### src/rtl/multicycle_main_controller.sv
`default_nettype none
// multicycle_main_controller: multi-cycle RV32I control FSM sharing one memory port,
// with a ready/timeout memory handshake, illegal/bus-error traps and a retire pulse.
module multicycle_main_controller #(
  parameter int MEM_TIMEOUT = 15,
  parameter bit EXT_J       = 1'b1
) (
  input  logic       clk,
  input  logic       rst_n,
  input  logic [6:0] op,
  input  logic       zero,
  input  logic       mem_ready,
  output logic       mem_req,
  output logic       mem_we,
  output logic       adr_src,
  output logic       ir_write,
  output logic       pc_write,
  output logic       regwrite,
  output logic       branch,
  output logic [1:0] alu_src_a,
  output logic [1:0] alu_src_b,
  output logic [1:0] aluop,
  output logic [1:0] result_src,
  output logic [2:0] imm_src,
  output logic       retire,
  output logic       illegal,
  output logic       bus_err,
  output logic [3:0] state_o
);

  typedef enum logic [3:0] {
    FETCH    = 4'd0,  DECODE  = 4'd1,  MEMADR = 4'd2,  MEMREAD = 4'd3,
    MEMWB    = 4'd4,  MEMWRITE = 4'd5, EXECR  = 4'd6,  EXECI   = 4'd7,
    ALUWB    = 4'd8,  BRANCH  = 4'd9,  JAL    = 4'd10, JALR    = 4'd11,
    JALR_PC  = 4'd12, LUI     = 4'd13, AUIPC  = 4'd14, TRAP    = 4'd15
  } state_t;

  localparam logic [6:0] OP_LOAD   = 7'b0000011;
  localparam logic [6:0] OP_STORE  = 7'b0100011;
  localparam logic [6:0] OP_RTYPE  = 7'b0110011;
  localparam logic [6:0] OP_ITYPE  = 7'b0010011;
  localparam logic [6:0] OP_BRANCH = 7'b1100011;
  localparam logic [6:0] OP_JAL    = 7'b1101111;
  localparam logic [6:0] OP_JALR   = 7'b1100111;
  localparam logic [6:0] OP_LUI    = 7'b0110111;
  localparam logic [6:0] OP_AUIPC  = 7'b0010111;

  localparam int        CW    = (MEM_TIMEOUT > 0) ? $clog2(MEM_TIMEOUT + 1) : 1;
  localparam logic [CW:0] LIMIT = (CW + 1)'(MEM_TIMEOUT);

  state_t        state, state_nxt;
  logic [CW-1:0] wait_cnt;
  logic [CW:0]   cnt_inc;
  logic          in_wait, timeout_hit;
  logic          illegal_q, bus_err_q, set_ill, set_be;
  logic          req_c, we_c, adr_c, irw_c, pcw_c, rw_c, br_c, ret_c;
  logic [1:0]    a_c, b_c, aluop_c, rs_c;
  logic [2:0]    imm_c;

  assign cnt_inc     = {1'b0, wait_cnt} + 1'b1;
  assign in_wait     = (state == FETCH) || (state == MEMREAD) || (state == MEMWRITE);
  // The limit is hit on the MEM_TIMEOUT-th consecutive low cycle; a ready in that cycle still wins.
  assign timeout_hit = (MEM_TIMEOUT != 0) && in_wait && !mem_ready && (cnt_inc == LIMIT);

  always_ff @(posedge clk or negedge rst_n) begin
    if (!rst_n) begin
      state     <= FETCH;
      wait_cnt  <= '0;
      illegal_q <= 1'b0;
      bus_err_q <= 1'b0;
    end else begin
      state     <= state_nxt;
      illegal_q <= illegal_q | set_ill;
      bus_err_q <= bus_err_q | set_be;
      if ((MEM_TIMEOUT == 0) || mem_ready || !in_wait || (state_nxt != state))
        wait_cnt <= '0;
      else if (cnt_inc <= LIMIT)
        wait_cnt <= cnt_inc[CW-1:0];
    end
  end

  always_comb begin
    state_nxt = state;
    req_c = 1'b0; we_c = 1'b0; adr_c = 1'b0; irw_c = 1'b0;
    pcw_c = 1'b0; rw_c = 1'b0; br_c = 1'b0; ret_c = 1'b0;
    a_c = 2'b00; b_c = 2'b00; aluop_c = 2'b00; rs_c = 2'b00;
    set_ill = 1'b0; set_be = 1'b0;
    case (state)
      FETCH: begin
        req_c = 1'b1; b_c = 2'b10; rs_c = 2'b10;
        irw_c = mem_ready; pcw_c = mem_ready;
        if (mem_ready) state_nxt = DECODE;
        else if (timeout_hit) begin state_nxt = TRAP; set_be = 1'b1; end
      end
      DECODE: begin
        a_c = 2'b01; b_c = 2'b01;
        if (op == OP_LOAD || op == OP_STORE)  state_nxt = MEMADR;
        else if (op == OP_RTYPE)              state_nxt = EXECR;
        else if (op == OP_ITYPE)              state_nxt = EXECI;
        else if (op == OP_BRANCH)             state_nxt = BRANCH;
        else if (EXT_J && op == OP_JAL)       state_nxt = JAL;
        else if (EXT_J && op == OP_JALR)      state_nxt = JALR;
        else if (EXT_J && op == OP_LUI)       state_nxt = LUI;
        else if (EXT_J && op == OP_AUIPC)     state_nxt = AUIPC;
        else begin state_nxt = TRAP; set_ill = 1'b1; end
      end
      MEMADR: begin
        a_c = 2'b10; b_c = 2'b01;
        state_nxt = (op == OP_LOAD) ? MEMREAD : MEMWRITE;
      end
      MEMREAD: begin
        req_c = 1'b1; adr_c = 1'b1;
        if (mem_ready) state_nxt = MEMWB;
        else if (timeout_hit) begin state_nxt = TRAP; set_be = 1'b1; end
      end
      MEMWB: begin
        rs_c = 2'b01; rw_c = 1'b1; ret_c = 1'b1; state_nxt = FETCH;
      end
      MEMWRITE: begin
        req_c = 1'b1; we_c = 1'b1; adr_c = 1'b1; ret_c = mem_ready;
        if (mem_ready) state_nxt = FETCH;
        else if (timeout_hit) begin state_nxt = TRAP; set_be = 1'b1; end
      end
      EXECR:   begin a_c = 2'b10; b_c = 2'b00; aluop_c = 2'b10; state_nxt = ALUWB; end
      EXECI:   begin a_c = 2'b10; b_c = 2'b01; aluop_c = 2'b11; state_nxt = ALUWB; end
      ALUWB:   begin rw_c = 1'b1; ret_c = 1'b1; state_nxt = FETCH; end
      BRANCH: begin
        a_c = 2'b10; aluop_c = 2'b01; br_c = 1'b1; pcw_c = zero; ret_c = 1'b1;
        state_nxt = FETCH;
      end
      JAL:     begin a_c = 2'b01; b_c = 2'b10; pcw_c = 1'b1; state_nxt = ALUWB; end
      JALR:    begin a_c = 2'b10; b_c = 2'b01; state_nxt = JALR_PC; end
      JALR_PC: begin a_c = 2'b01; b_c = 2'b10; pcw_c = 1'b1; state_nxt = ALUWB; end
      LUI:     begin a_c = 2'b11; b_c = 2'b01; state_nxt = ALUWB; end
      AUIPC:   begin a_c = 2'b01; b_c = 2'b01; state_nxt = ALUWB; end
      default: ;
    endcase
  end

  always_comb begin
    imm_c = 3'b000;
    case (op)
      OP_STORE:        imm_c = 3'b001;
      OP_BRANCH:       imm_c = 3'b010;
      OP_JAL:          imm_c = 3'b011;
      OP_LUI, OP_AUIPC: imm_c = 3'b100;
      default:         imm_c = 3'b000;
    endcase
  end

  // Reset masks the decoded controls combinationally so the datapath idles while rst_n is low.
  assign mem_req    = rst_n & req_c;
  assign mem_we     = rst_n & we_c;
  assign adr_src    = rst_n & adr_c;
  assign ir_write   = rst_n & irw_c;
  assign pc_write   = rst_n & pcw_c;
  assign regwrite   = rst_n & rw_c;
  assign branch     = rst_n & br_c;
  assign retire     = rst_n & ret_c;
  assign alu_src_a  = rst_n ? a_c     : 2'b00;
  assign alu_src_b  = rst_n ? b_c     : 2'b00;
  assign aluop      = rst_n ? aluop_c : 2'b00;
  assign result_src = rst_n ? rs_c    : 2'b00;
  assign imm_src    = rst_n ? imm_c   : 3'b000;
  assign illegal    = illegal_q;
  assign bus_err    = bus_err_q;
  assign state_o    = state;

endmodule
`default_nettype wire

### config.mk
export PLATFORM = asap7
export DESIGN_NAME = multicycle_main_controller
export DESIGN_NICKNAME = d
export VERILOG_FILES = /design/src/rtl/multicycle_main_controller.sv
export SDC_FILE = /design/constraint.sdc
export NUM_CORES = 1
export LEC_CHECK = 0
export ABC_AREA = 1
export ABC_CLOCK_PERIOD_IN_PS = 539
export BUFFER_PORTS_ARGS = -buffer_cell BUFx2_ASAP7_75t_R
export CORE_ASPECT_RATIO = 1.5
export CORE_MARGIN = 1.2
export CORE_UTILIZATION = 45
export CORNER = TC
export CTS_CLUSTER_SIZE = 14
export DETAILED_ROUTE_END_ITERATION = 6
export PLACE_DENSITY = 0.75
export SYNTH_ARGS = -nofsm -noshare
export SYNTH_HDL_FRONTEND = slang
export SYNTH_SLANG_ARGS = --single-unit
### constraint.sdc
# times in ps, capacitances in fF
create_clock -name clk -period 539 [get_ports clk]
set_input_delay 80.85 -clock clk [delete_from_list [all_inputs] [get_ports clk]]
set_output_delay 80.85 -clock clk [all_outputs]
set_load 3 [all_outputs]
==> flow_metrics.py, run 1 <==
metrics = {
    "run_status": {
        "status": "finished clean",
    },
    "drt": {
        "first_pass_iters": 2,
        "viasPerCell": 5.41,
        "wl_per_cell_um": 1.43,
        "drt-total-wl_um": 341,
        "drt_iter0_drc": 8,
        "drc": 0,
        "dr_total_vias": 1288,
        "ant_nets": 0,
    },
    "placement": {
        "place_area_um2": 19.9,
        "portBuffers": 35,
        "routabilityCongestion": 0.488,
        "dp_hpwl_um": 297,
    },
    "cells_and_area": {
        "syn2layout_area_growth_pct": 29.0,
        "drive_gt1_share_pct": 36.0,
        "num_antenna_cells": 0,
        "stdcell_area_um2": 20.3,
        "fillCellCount": 210,
        "num-nets-final": 198,
    },
    "clock_tree": {
        "cts_hold_buf": 0,
        "clkTransAtPathRegs_ps": 20,
        "insertion_delay_ps": 40,
        "numCtsBuffers": 3,
        "cts_resized": 0,
        "htreeDepth": 1,
        "clock-sinks": 10,
        "root_buffer": "BUFx2",
        "cts_setup_buffers": 0,
        "cts_tree": "built",
        "clockBufferDepth": 2,
    },
    "worst_setup_path": {
        "criticalPathCategory": "reg -> out",
        "endpoint": "alu_src_b[0]",
        "arrival_ps": 319,
        "r2r_end": "wait_cnt[2]",
        "critPathLaunch": "state_o[3]",
        "cp-end-kind": "output pin",
        "rr_startpoint": "state_o[3]",
        "crit_fanout": 6,
        "r2r_cells": 7,
        "r2r_slack_ps": 247,
        "crit_required_ps": 458,
        "start_kind": "flop",
    },
    "hold_path": {
        "hp-class": "in -> async",
    },
    "power": {
        "power_density_mw_per_mm2": 8780,
        "p_leak_nw": 16.3,
        "ir_drop_mv": 3.42,
    },
    "sta": {
        "fin_crit_ps": 400,
        "finalHoldViolCount": 0,
        "maxClockFrequency_ghz": 2.50,
        "slew_violations": 0,
        "setup_viol": 0,
        "min_period_over_period_pct": 74.3,
        "max_slew_margin_pct": 68.2,
        "tightest_slew_ps": 102,
        "rsz0062_at_grt": "no",
        "skew_ps": 2.89,
        "fin_hold_ws_ps": 50.8,
        "tns_ps": 0,
    },
    "yosys": {
        "synthArstFlopShare_pct": 100,
        "syn_inst": 141,
        "synthDistinctLibCells": 28,
        "ys_warn_count": 1,
        "synth-adder-area-share_pct": 0,
        "ys_seq_area_share_pct": 24.1,
        "synth_area_leaders": "DFFASRHQNx1 24%, NOR2x1 11%, AO21x1 8.3%, AND3x1 6.7%, INVx1 5.6%",
        "yosys-top-cells-count": "20 x INVx1, 20 x NOR2x1, 15 x AO21x1, 12 x AND3x1, 10 x DFFASRHQNx1",
        "syn_area_um2": 15.7,
        "syn_avg_cell_area_um2": 0.112,
        "ys_ff_latch": 10,
        "synth_xor_area_share_pct": 0,
        "synth_area_leader_cell": "DFFASRHQNx1",
        "synth-simple-area-share_pct": 42.4,
        "yosys_most_used_dff": "DFFASRHQNx1",
        "synth_top_area_share_pct": 24.1,
        "synth_compound_area_share_pct": 23.0,
        "synth_comb_area_leader": "simple AND/OR/NAND/NOR gates",
    },
    "global_routing": {
        "grt_use_m3_pct": 15.7,
        "use_m2_pct": 9.95,
        "grt_pass1_wl_um": 562,
        "grt_max_degree": 29,
        "gr-usage-all-layers_pct": 6.24,
        "gr-max-usage-layer": "M3",
        "overflow": 0,
        "m4_usage_pct": 1.77,
        "grt_pass1_vias": 1292,
    },
    "die": {
        "chipHeight_um": 9.64,
        "core_area_um2": 33.4,
        "row_count": 26,
        "die_area_um2": 69.7,
        "die_w_um": 7.23,
        "ios": 36,
        "start_util_pct": 47.2,
    },
    "flow_run": {
        "drv_cap": 0,
    },
}
==> logic make-up after synthesis <==
logic type	Yosys count
buffers and inverters	28
and+or+nand+nor	67
other	1
AOI/OAI and AO/OA	35
DFF	10
==> cells in the final DEF, fill, tap and decap left out, drive strengths merged <==
cell type  instances
BUF               39
INV               25
NOR2              24
AO21              15
NAND2             14
AND3              12
DFFASRHQN         10
TIEHI             10
AOI21              7
AND2               6
OA21               5
OAI21              5
OR3                4
AND4               3
NAND3              2
NOR3               1
AO22               1
OA211              1
AOI22              1
OR2                1
==> power by group <==
| part | switching, mW | total (mW) | leakage, nW | internal [mW] |
|---|---|---|---|---|
| combinational | 0.0754 | 0.123 | 14.3 | 0.0471 |
| clock | 0.00754 | 0.0194 | 0.443 | 0.0119 |
| sequential | 0.0117 | 0.0362 | 1.58 | 0.0244 |
| total | 0.0947 | 0.178 | 16.3 | 0.0834 |
==> critical path: stages (launching register included) <==
cell and delay, ps:
DFFASRHQNx1 95, NAND2x2 39, INVx3 19, AND2x2 30, AO21x1 27, AO21x1 22, AO21x1 22, BUFx2 24
==> area by class of cell <==
| type | count | area (µm²) | share of cell area (%) |
|---|---|---|---|
| multi-input cells | 102 | 10.3 | 50.6 |
| flip-flops and latches | 10 | 3.79 | 18.7 |
| repair buffers | 35 | 2.55 | 12.6 |
| well taps | 52 | 1.52 | 7.47 |
| inverters | 25 | 1.33 | 6.54 |
| tie cells | 10 | 0.437 | 2.16 |
| clock buffers | 4 | 0.394 | 1.94 |
==> per-layer routing <==
| layer | part of all wire, % | vias to the layer above | wire length (µm) |
|---|---|---|---|
| M2 | 30 | 677 | 103 |
| M3 | 57 | 53 | 193 |
| M4 | 6.5 | 22 | 22 |
| M5 | 6.2 | 0 | 21 |
| M7 | 0 | - | 0 |
| M6 | 0 | 0 | 0 |
| M1 | - | 536 | - |
==> state kept, by name, summed over array words and instances (netlist names) <==
signal    flops
bus_err       1
illegal       1
state_o       4
wait_cnt      4
==> worst min-delay path by stage <==
stage / slack (ps) / depth (start not counted) / end
floorplan: 60 / 0 / bus_err
global route: 50 / 1 / wait_cnt[3]
global placement: 68 / 2 / bus_err
CTS: 51 / 1 / wait_cnt[3]
detailed placement: 68 / 2 / illegal
finish: 51 / 1 / wait_cnt[3]
==> through the flow <==
stage          utilization, %  setup WS [ps]  std cells  total power [mW]
2_1_floorplan               -            216        150             0.136
3_3_place_gp             59.7            178        234             0.159
3_5_place_dp             59.7            174        234             0.160
4_1_cts                  60.8            138        238             0.179
5_1_grt                  60.8            128        238             0.186
6_report                 60.8            139        238             0.178
Power figures use the tool's default switching activity.
==> run 2: changes to the inputs <==
Settings changed: ABC_CLOCK_PERIOD_IN_PS 539 to 380.
Clock period 539 ps to 380 ps, I/O delays scaled along.
==> run 2 against run 1 <==
Against the previous run: wire length up 0.88%; hold slack worse by 31 ps; combinational power up 46%; sequential power up 33%; sequential share of layout area down 0.16 points; critical endpoint unchanged; largest cell class unchanged.
==> flow_metrics.py, run 2 (same netlist as run 1, synthesis figures left out) <==
metrics = {
    "die": {
        "die_w_um": 7.23,
        "core_area_um2": 33.4,
        "die_area_um2": 69.7,
        "row_count": 26,
        "start_util_pct": 47.2,
        "chipHeight_um": 9.64,
        "ios": 36,
    },
    "cells_and_area": {
        "syn2layout_area_growth_pct": 30.1,
        "fillCellCount": 219,
        "final_cell_mix": "38 x BUFx2, 20 x INVx1, 20 x NOR2x1",
        "drive_gt1_share_pct": 36.7,
        "final_common_cell": "BUFx2",
        "seq_area_um2": 3.79,
        "finalNonFillerCells": 240,
        "num-nets-final": 200,
        "num_antenna_cells": 0,
        "multi_input_area_um2": 10.3,
    },
    "worst_setup_path": {
        "arrival_ps": 308,
        "path_cells": "NAND2x2, INVx3, AND2x2, AO21x1, AO21x1, AO21x1, BUFx2",
        "slowest_stage": "DFFASRHQNx1",
        "path_common_cell": "AO21x1",
        "crit_buf_inv": 2,
        "cp-end-kind": "output pin",
        "start_kind": "flop",
        "critical_path.top_delay_family": "flip-flops",
        "critPathMaxStageDelay_ps": 91,
        "crit_fanout": 5,
        "crit_required_ps": 323,
        "criticalPathCategory": "reg -> out",
    },
    "drt": {
        "dr_total_vias": 1285,
        "drt-total-wl_um": 344,
        "drt_iter0_drc": 3,
        "drc": 0,
        "first_pass_iters": 2,
        "ant_nets": 0,
        "wl_per_cell_um": 1.43,
        "viasPerCell": 5.35,
    },
    "clock_tree": {
        "insertion_delay_ps": 39,
        "clock-sinks": 10,
        "cts_setup_buffers": 0,
        "cts_resized": 0,
        "root_buffer": "BUFx2",
        "cts_hold_buf": 0,
        "cts_tree": "built",
        "clockBufferDepth": 2,
        "numCtsBuffers": 3,
        "clkTransAtPathRegs_ps": 20,
        "htreeDepth": 1,
    },
    "power": {
        "p_leak_nw": 16.6,
        "power_density_mw_per_mm2": 12400,
        "ir_drop_mv": 5.06,
    },
    "sta": {
        "finalHoldViolCount": 0,
        "max_slew_margin_pct": 73.7,
        "maxClockFrequency_ghz": 2.74,
        "tightest_slew_ps": 84.0,
        "skew_ps": 2.32,
        "tns_ps": 0,
        "min_period_over_period_pct": 96.1,
        "slew_violations": 0,
        "rsz0062_at_grt": "no",
        "setup_viol": 0,
        "fin_crit_ps": 365,
    },
    "global_routing": {
        "grt_pass1_vias": 1277,
        "overflow": 0,
        "grt_pass1_wl_um": 562,
        "gr-usage-all-layers_pct": 6.30,
        "grt_max_degree": 22,
    },
    "placement": {
        "routabilityCongestion": 0.488,
        "placed_cells": 236,
        "dp_hpwl_um": 307,
        "portBuffers": 35,
    },
    "flow_run": {
        "drv_cap": 0,
    },
    "hold_path": {
        "hp-class": "in -> async",
    },
    "run_status": {
        "status": "finished clean",
    },
}
==> run 2: changes by cell type in the layout (fill, tap and decap cells not counted), sizes merged <==
cell,delta
BUF,+2
==> run 2: through the flow <==
| step | setup slack (ps) | hold slack [ps] | power, mW | cell area, µm² | utilization, % |
|---|---|---|---|---|---|
| after floorplan | 80.9 | 35.8 | 0.193 | 16.1 | - |
| after global placement | 65.0 | 65.2 | 0.227 | 20.1 | 60.2 |
| after detailed placement | 61.8 | 65.5 | 0.229 | 20.1 | 60.2 |
| after CTS | 15.2 | 19.0 | 0.256 | 20.5 | 61.4 |
| after global routing | 5.91 | 18.2 | 0.266 | 20.5 | 61.4 |
| final | 14.7 | 19.5 | 0.254 | 20.5 | 61.4 |
==> run 2: area by class of cell <==
cell class	instances	share of cell area, %
flip-flops and latches	10	18.5
well taps	52	7.41
inverters	25	6.48
repair buffers	37	13.3
clock buffers	4	1.92
multi-input cells	102	50.2
tie cells	10	2.14
==> run 2: worst paths after layout <==
kind / start / to / slack (ps) / cells past startpoint
min in group clk: op[5] / state_o[0] / 47 / 3
worst max register to register: state_o[2] / wait_cnt[0] / 96 / 7
max in group asynchronous: rst_n / state_o[1] / 298 / 2
worst min register to register: illegal / illegal / 68 / 2
worst max-delay path: state_o[2] / alu_src_b[0] / 15 / 7
worst min-delay path: rst_n / wait_cnt[1] / 20 / 1
==> run 2: worst register-to-register path, stage by stage, from the launching register on <==
cell	delay, ps
DFFASRHQNx1	91
NAND2x2	34
INVx3	19
NAND2x2	21
AOI21x1	33
AOI21x1	25
OAI21x1	24
NOR2x1	17
==> run 2: report_power, final <==
group	total (mW)	switching (mW)	internal, mW
sequential	0.0482	0.0136	0.0346
combinational	0.179	0.110	0.0685
clock	0.0274	0.0106	0.0168
total	0.254	0.134	0.120
==> run 2: per-layer routing <==
layer	track usage (%)	vias up	routed length [µm]
M6	0	0	0
M7	0	-	0
M3	16.5	60	207
M4	1.77	21	22
M1	-	540	-
M5	1.47	0	11
M2	9.99	664	102
==> run 3: changes to the inputs <==
Settings changed: GPL_TIMING_DRIVEN set to 0, SETUP_SLACK_MARGIN set to 20.0.
==> run 3 against run 2 <==
Against the previous run: clock power down 36%; via count up 3.1%; non-clock buffer count up 3; combinational power up 7%; clock skew down 0.31 ps; largest cell class unchanged; largest power group unchanged; global-route usage up 0.16 points; critical path depth up 1; sequential share of layout area down 0.16 points; die area unchanged; sequential cell count unchanged; clock-buffer cell count down 1.
==> flow_metrics.py, run 3 (same netlist as run 1, synthesis figures left out) <==
metrics = {
    "placement": {
        "routabilityCongestion": 0.500,
        "dp_hpwl_um": 306,
        "portBuffers": 35,
        "place_area_um2": 20.2,
    },
    "die": {
        "start_util_pct": 47.2,
        "die_w_um": 7.23,
        "chipHeight_um": 9.64,
        "die_area_um2": 69.7,
        "core_area_um2": 33.4,
        "ios": 36,
        "row_count": 26,
    },
    "worst_setup_path": {
        "path_cells": "BUFx6f, NAND2x2, INVx3, AND2x2, AO21x1, AO21x1, AO21x1, BUFx2",
        "crit_fanout": 6,
        "start_kind": "flop",
        "criticalPathCategory": "reg -> out",
        "r2r_end": "wait_cnt[2]",
        "r2r_cells": 9,
        "cp-end-kind": "output pin",
        "rr_startpoint": "state_o[2]",
        "crit_required_ps": 323,
        "path_common_cell": "AO21x1",
        "r2r_slack_ps": 106,
        "critPathMaxStageDelay_ps": 61,
        "slowest_stage": "DFFASRHQNx1",
        "arrival_ps": 291,
    },
    "run_status": {
        "status": "finished clean",
    },
    "sta": {
        "tightest_slew_ps": 64.6,
        "skew_ps": 2.01,
        "fin_crit_ps": 348,
        "rsz0062_at_grt": "no",
        "max_slew_margin_pct": 79.8,
        "maxClockFrequency_ghz": 2.87,
        "min_period_over_period_pct": 91.5,
        "setup_viol": 0,
        "slew_violations": 0,
        "finalHoldViolCount": 0,
        "tns_ps": 0,
    },
    "drt": {
        "drt_iter0_drc": 13,
        "first_pass_iters": 2,
        "dr_total_vias": 1325,
        "viasPerCell": 5.48,
        "ant_nets": 0,
        "drt-total-wl_um": 342,
        "drc": 0,
        "wl_per_cell_um": 1.41,
    },
    "cells_and_area": {
        "num-nets-final": 203,
        "final_common_cell": "BUFx2",
        "syn2layout_area_growth_pct": 31.2,
        "num_antenna_cells": 0,
        "postLayoutCoreUtil_pct": 61.9,
        "final_cell_mix": "40 x BUFx2, 20 x INVx1, 20 x NOR2x1",
        "stdcell_area_um2": 20.6,
        "drive_gt1_share_pct": 37.4,
    },
    "clock_tree": {
        "htreeDepth": 1,
        "clkTransAtPathRegs_ps": 17,
        "numCtsBuffers": 3,
        "clock-sinks": 10,
        "insertion_delay_ps": 38,
        "cts_hold_buf": 0,
        "cts_tree": "built",
        "cts_setup_buffers": 1,
        "root_buffer": "BUFx2",
        "clockBufferDepth": 2,
        "cts_resized": 0,
    },
    "global_routing": {
        "grt_pass1_vias": 1290,
        "grt_max_degree": 12,
        "grt_pass1_wl_um": 570,
        "overflow": 0,
        "gr-usage-all-layers_pct": 6.46,
    },
    "flow_run": {
        "drv_cap": 0,
    },
    "power": {
        "p_leak_nw": 16.9,
        "ir_drop_mv": 4.23,
        "power_density_mw_per_mm2": 12200,
        "finalPower_mw": 0.251,
    },
    "hold_path": {
        "hp-class": "in -> async",
    },
}
-- run 3: changes by cell type in the layout (fill, tap and decap cells not counted) --
| cell | delta |
|---|---|
| BUFx2 | +2 |
| BUFx6f | +2 |
| BUFx3 | -1 |
| BUFx8 | -1 |
-- run 3: worst max-delay path, delay by kind of cell (launching register included) --
family          cells  cell delay [ps]
buf+inv             3               67
compound gates      3               70
flops               1               61
simple gates        2               51
-- run 3: worst max-delay path by stage --
| stage | cells past startpoint | end | start | slack [ps] |
|---|---|---|---|---|
| floorplan | 6 | pc_write | state_o[2] | 81 |
| finish | 8 | alu_src_b[0] | state_o[3] | 32 |
| detailed placement | 7 | alu_src_b[0] | state_o[2] | 56 |
| global placement | 7 | alu_src_b[0] | state_o[2] | 59 |
| global route | 8 | alu_src_b[0] | state_o[3] | 23 |
| CTS | 7 | alu_src_a[0] | state_o[1] | 29 |
-- run 3: area by class of cell --
type / instances / area, µm²
Timing Repair Buffer: 37 / 2.78
Inverter: 25 / 1.33
Buffer: 3 / 0.292
Clock buffer: 3 / 0.219
Fill cell: 224 / 12.7
Tie cell: 10 / 0.437
Multi-Input combinational cell: 102 / 10.3
Sequential cell: 10 / 3.79
Tap cell: 52 / 1.52
-- run 3: stage by stage --
| stage | hold slack, ps | setup WS, ps | instances |
|---|---|---|---|
| floorplan | 35.8 | 80.9 | 150 |
| detailed placement | 60.3 | 56.4 | 237 |
| CTS | 14.8 | 28.8 | 241 |
| global route | 13.6 | 22.9 | 242 |
| finish | 15.9 | 32.2 | 242 |
| global placement | 60.1 | 58.7 | 237 |
-- run 3: layer usage --
layer | up-vias | GRT usage, % | wire length (µm)
M3 | 57 | 16.1 | 201
M6 | 0 | 0 | 0
M2 | 703 | 10.9 | 101
M7 | - | 0 | 0
M1 | 545 | - | -
M5 | 0 | 2.02 | 16
M4 | 20 | 1.71 | 22
-- run 3: power by group --
part,total [mW],internal [mW],switching [mW],leakage [nW]
sequential,0.0424,0.0347,0.00774,1.58
clock,0.0175,0.00811,0.00942,0.205
combinational,0.191,0.0737,0.117,15.1
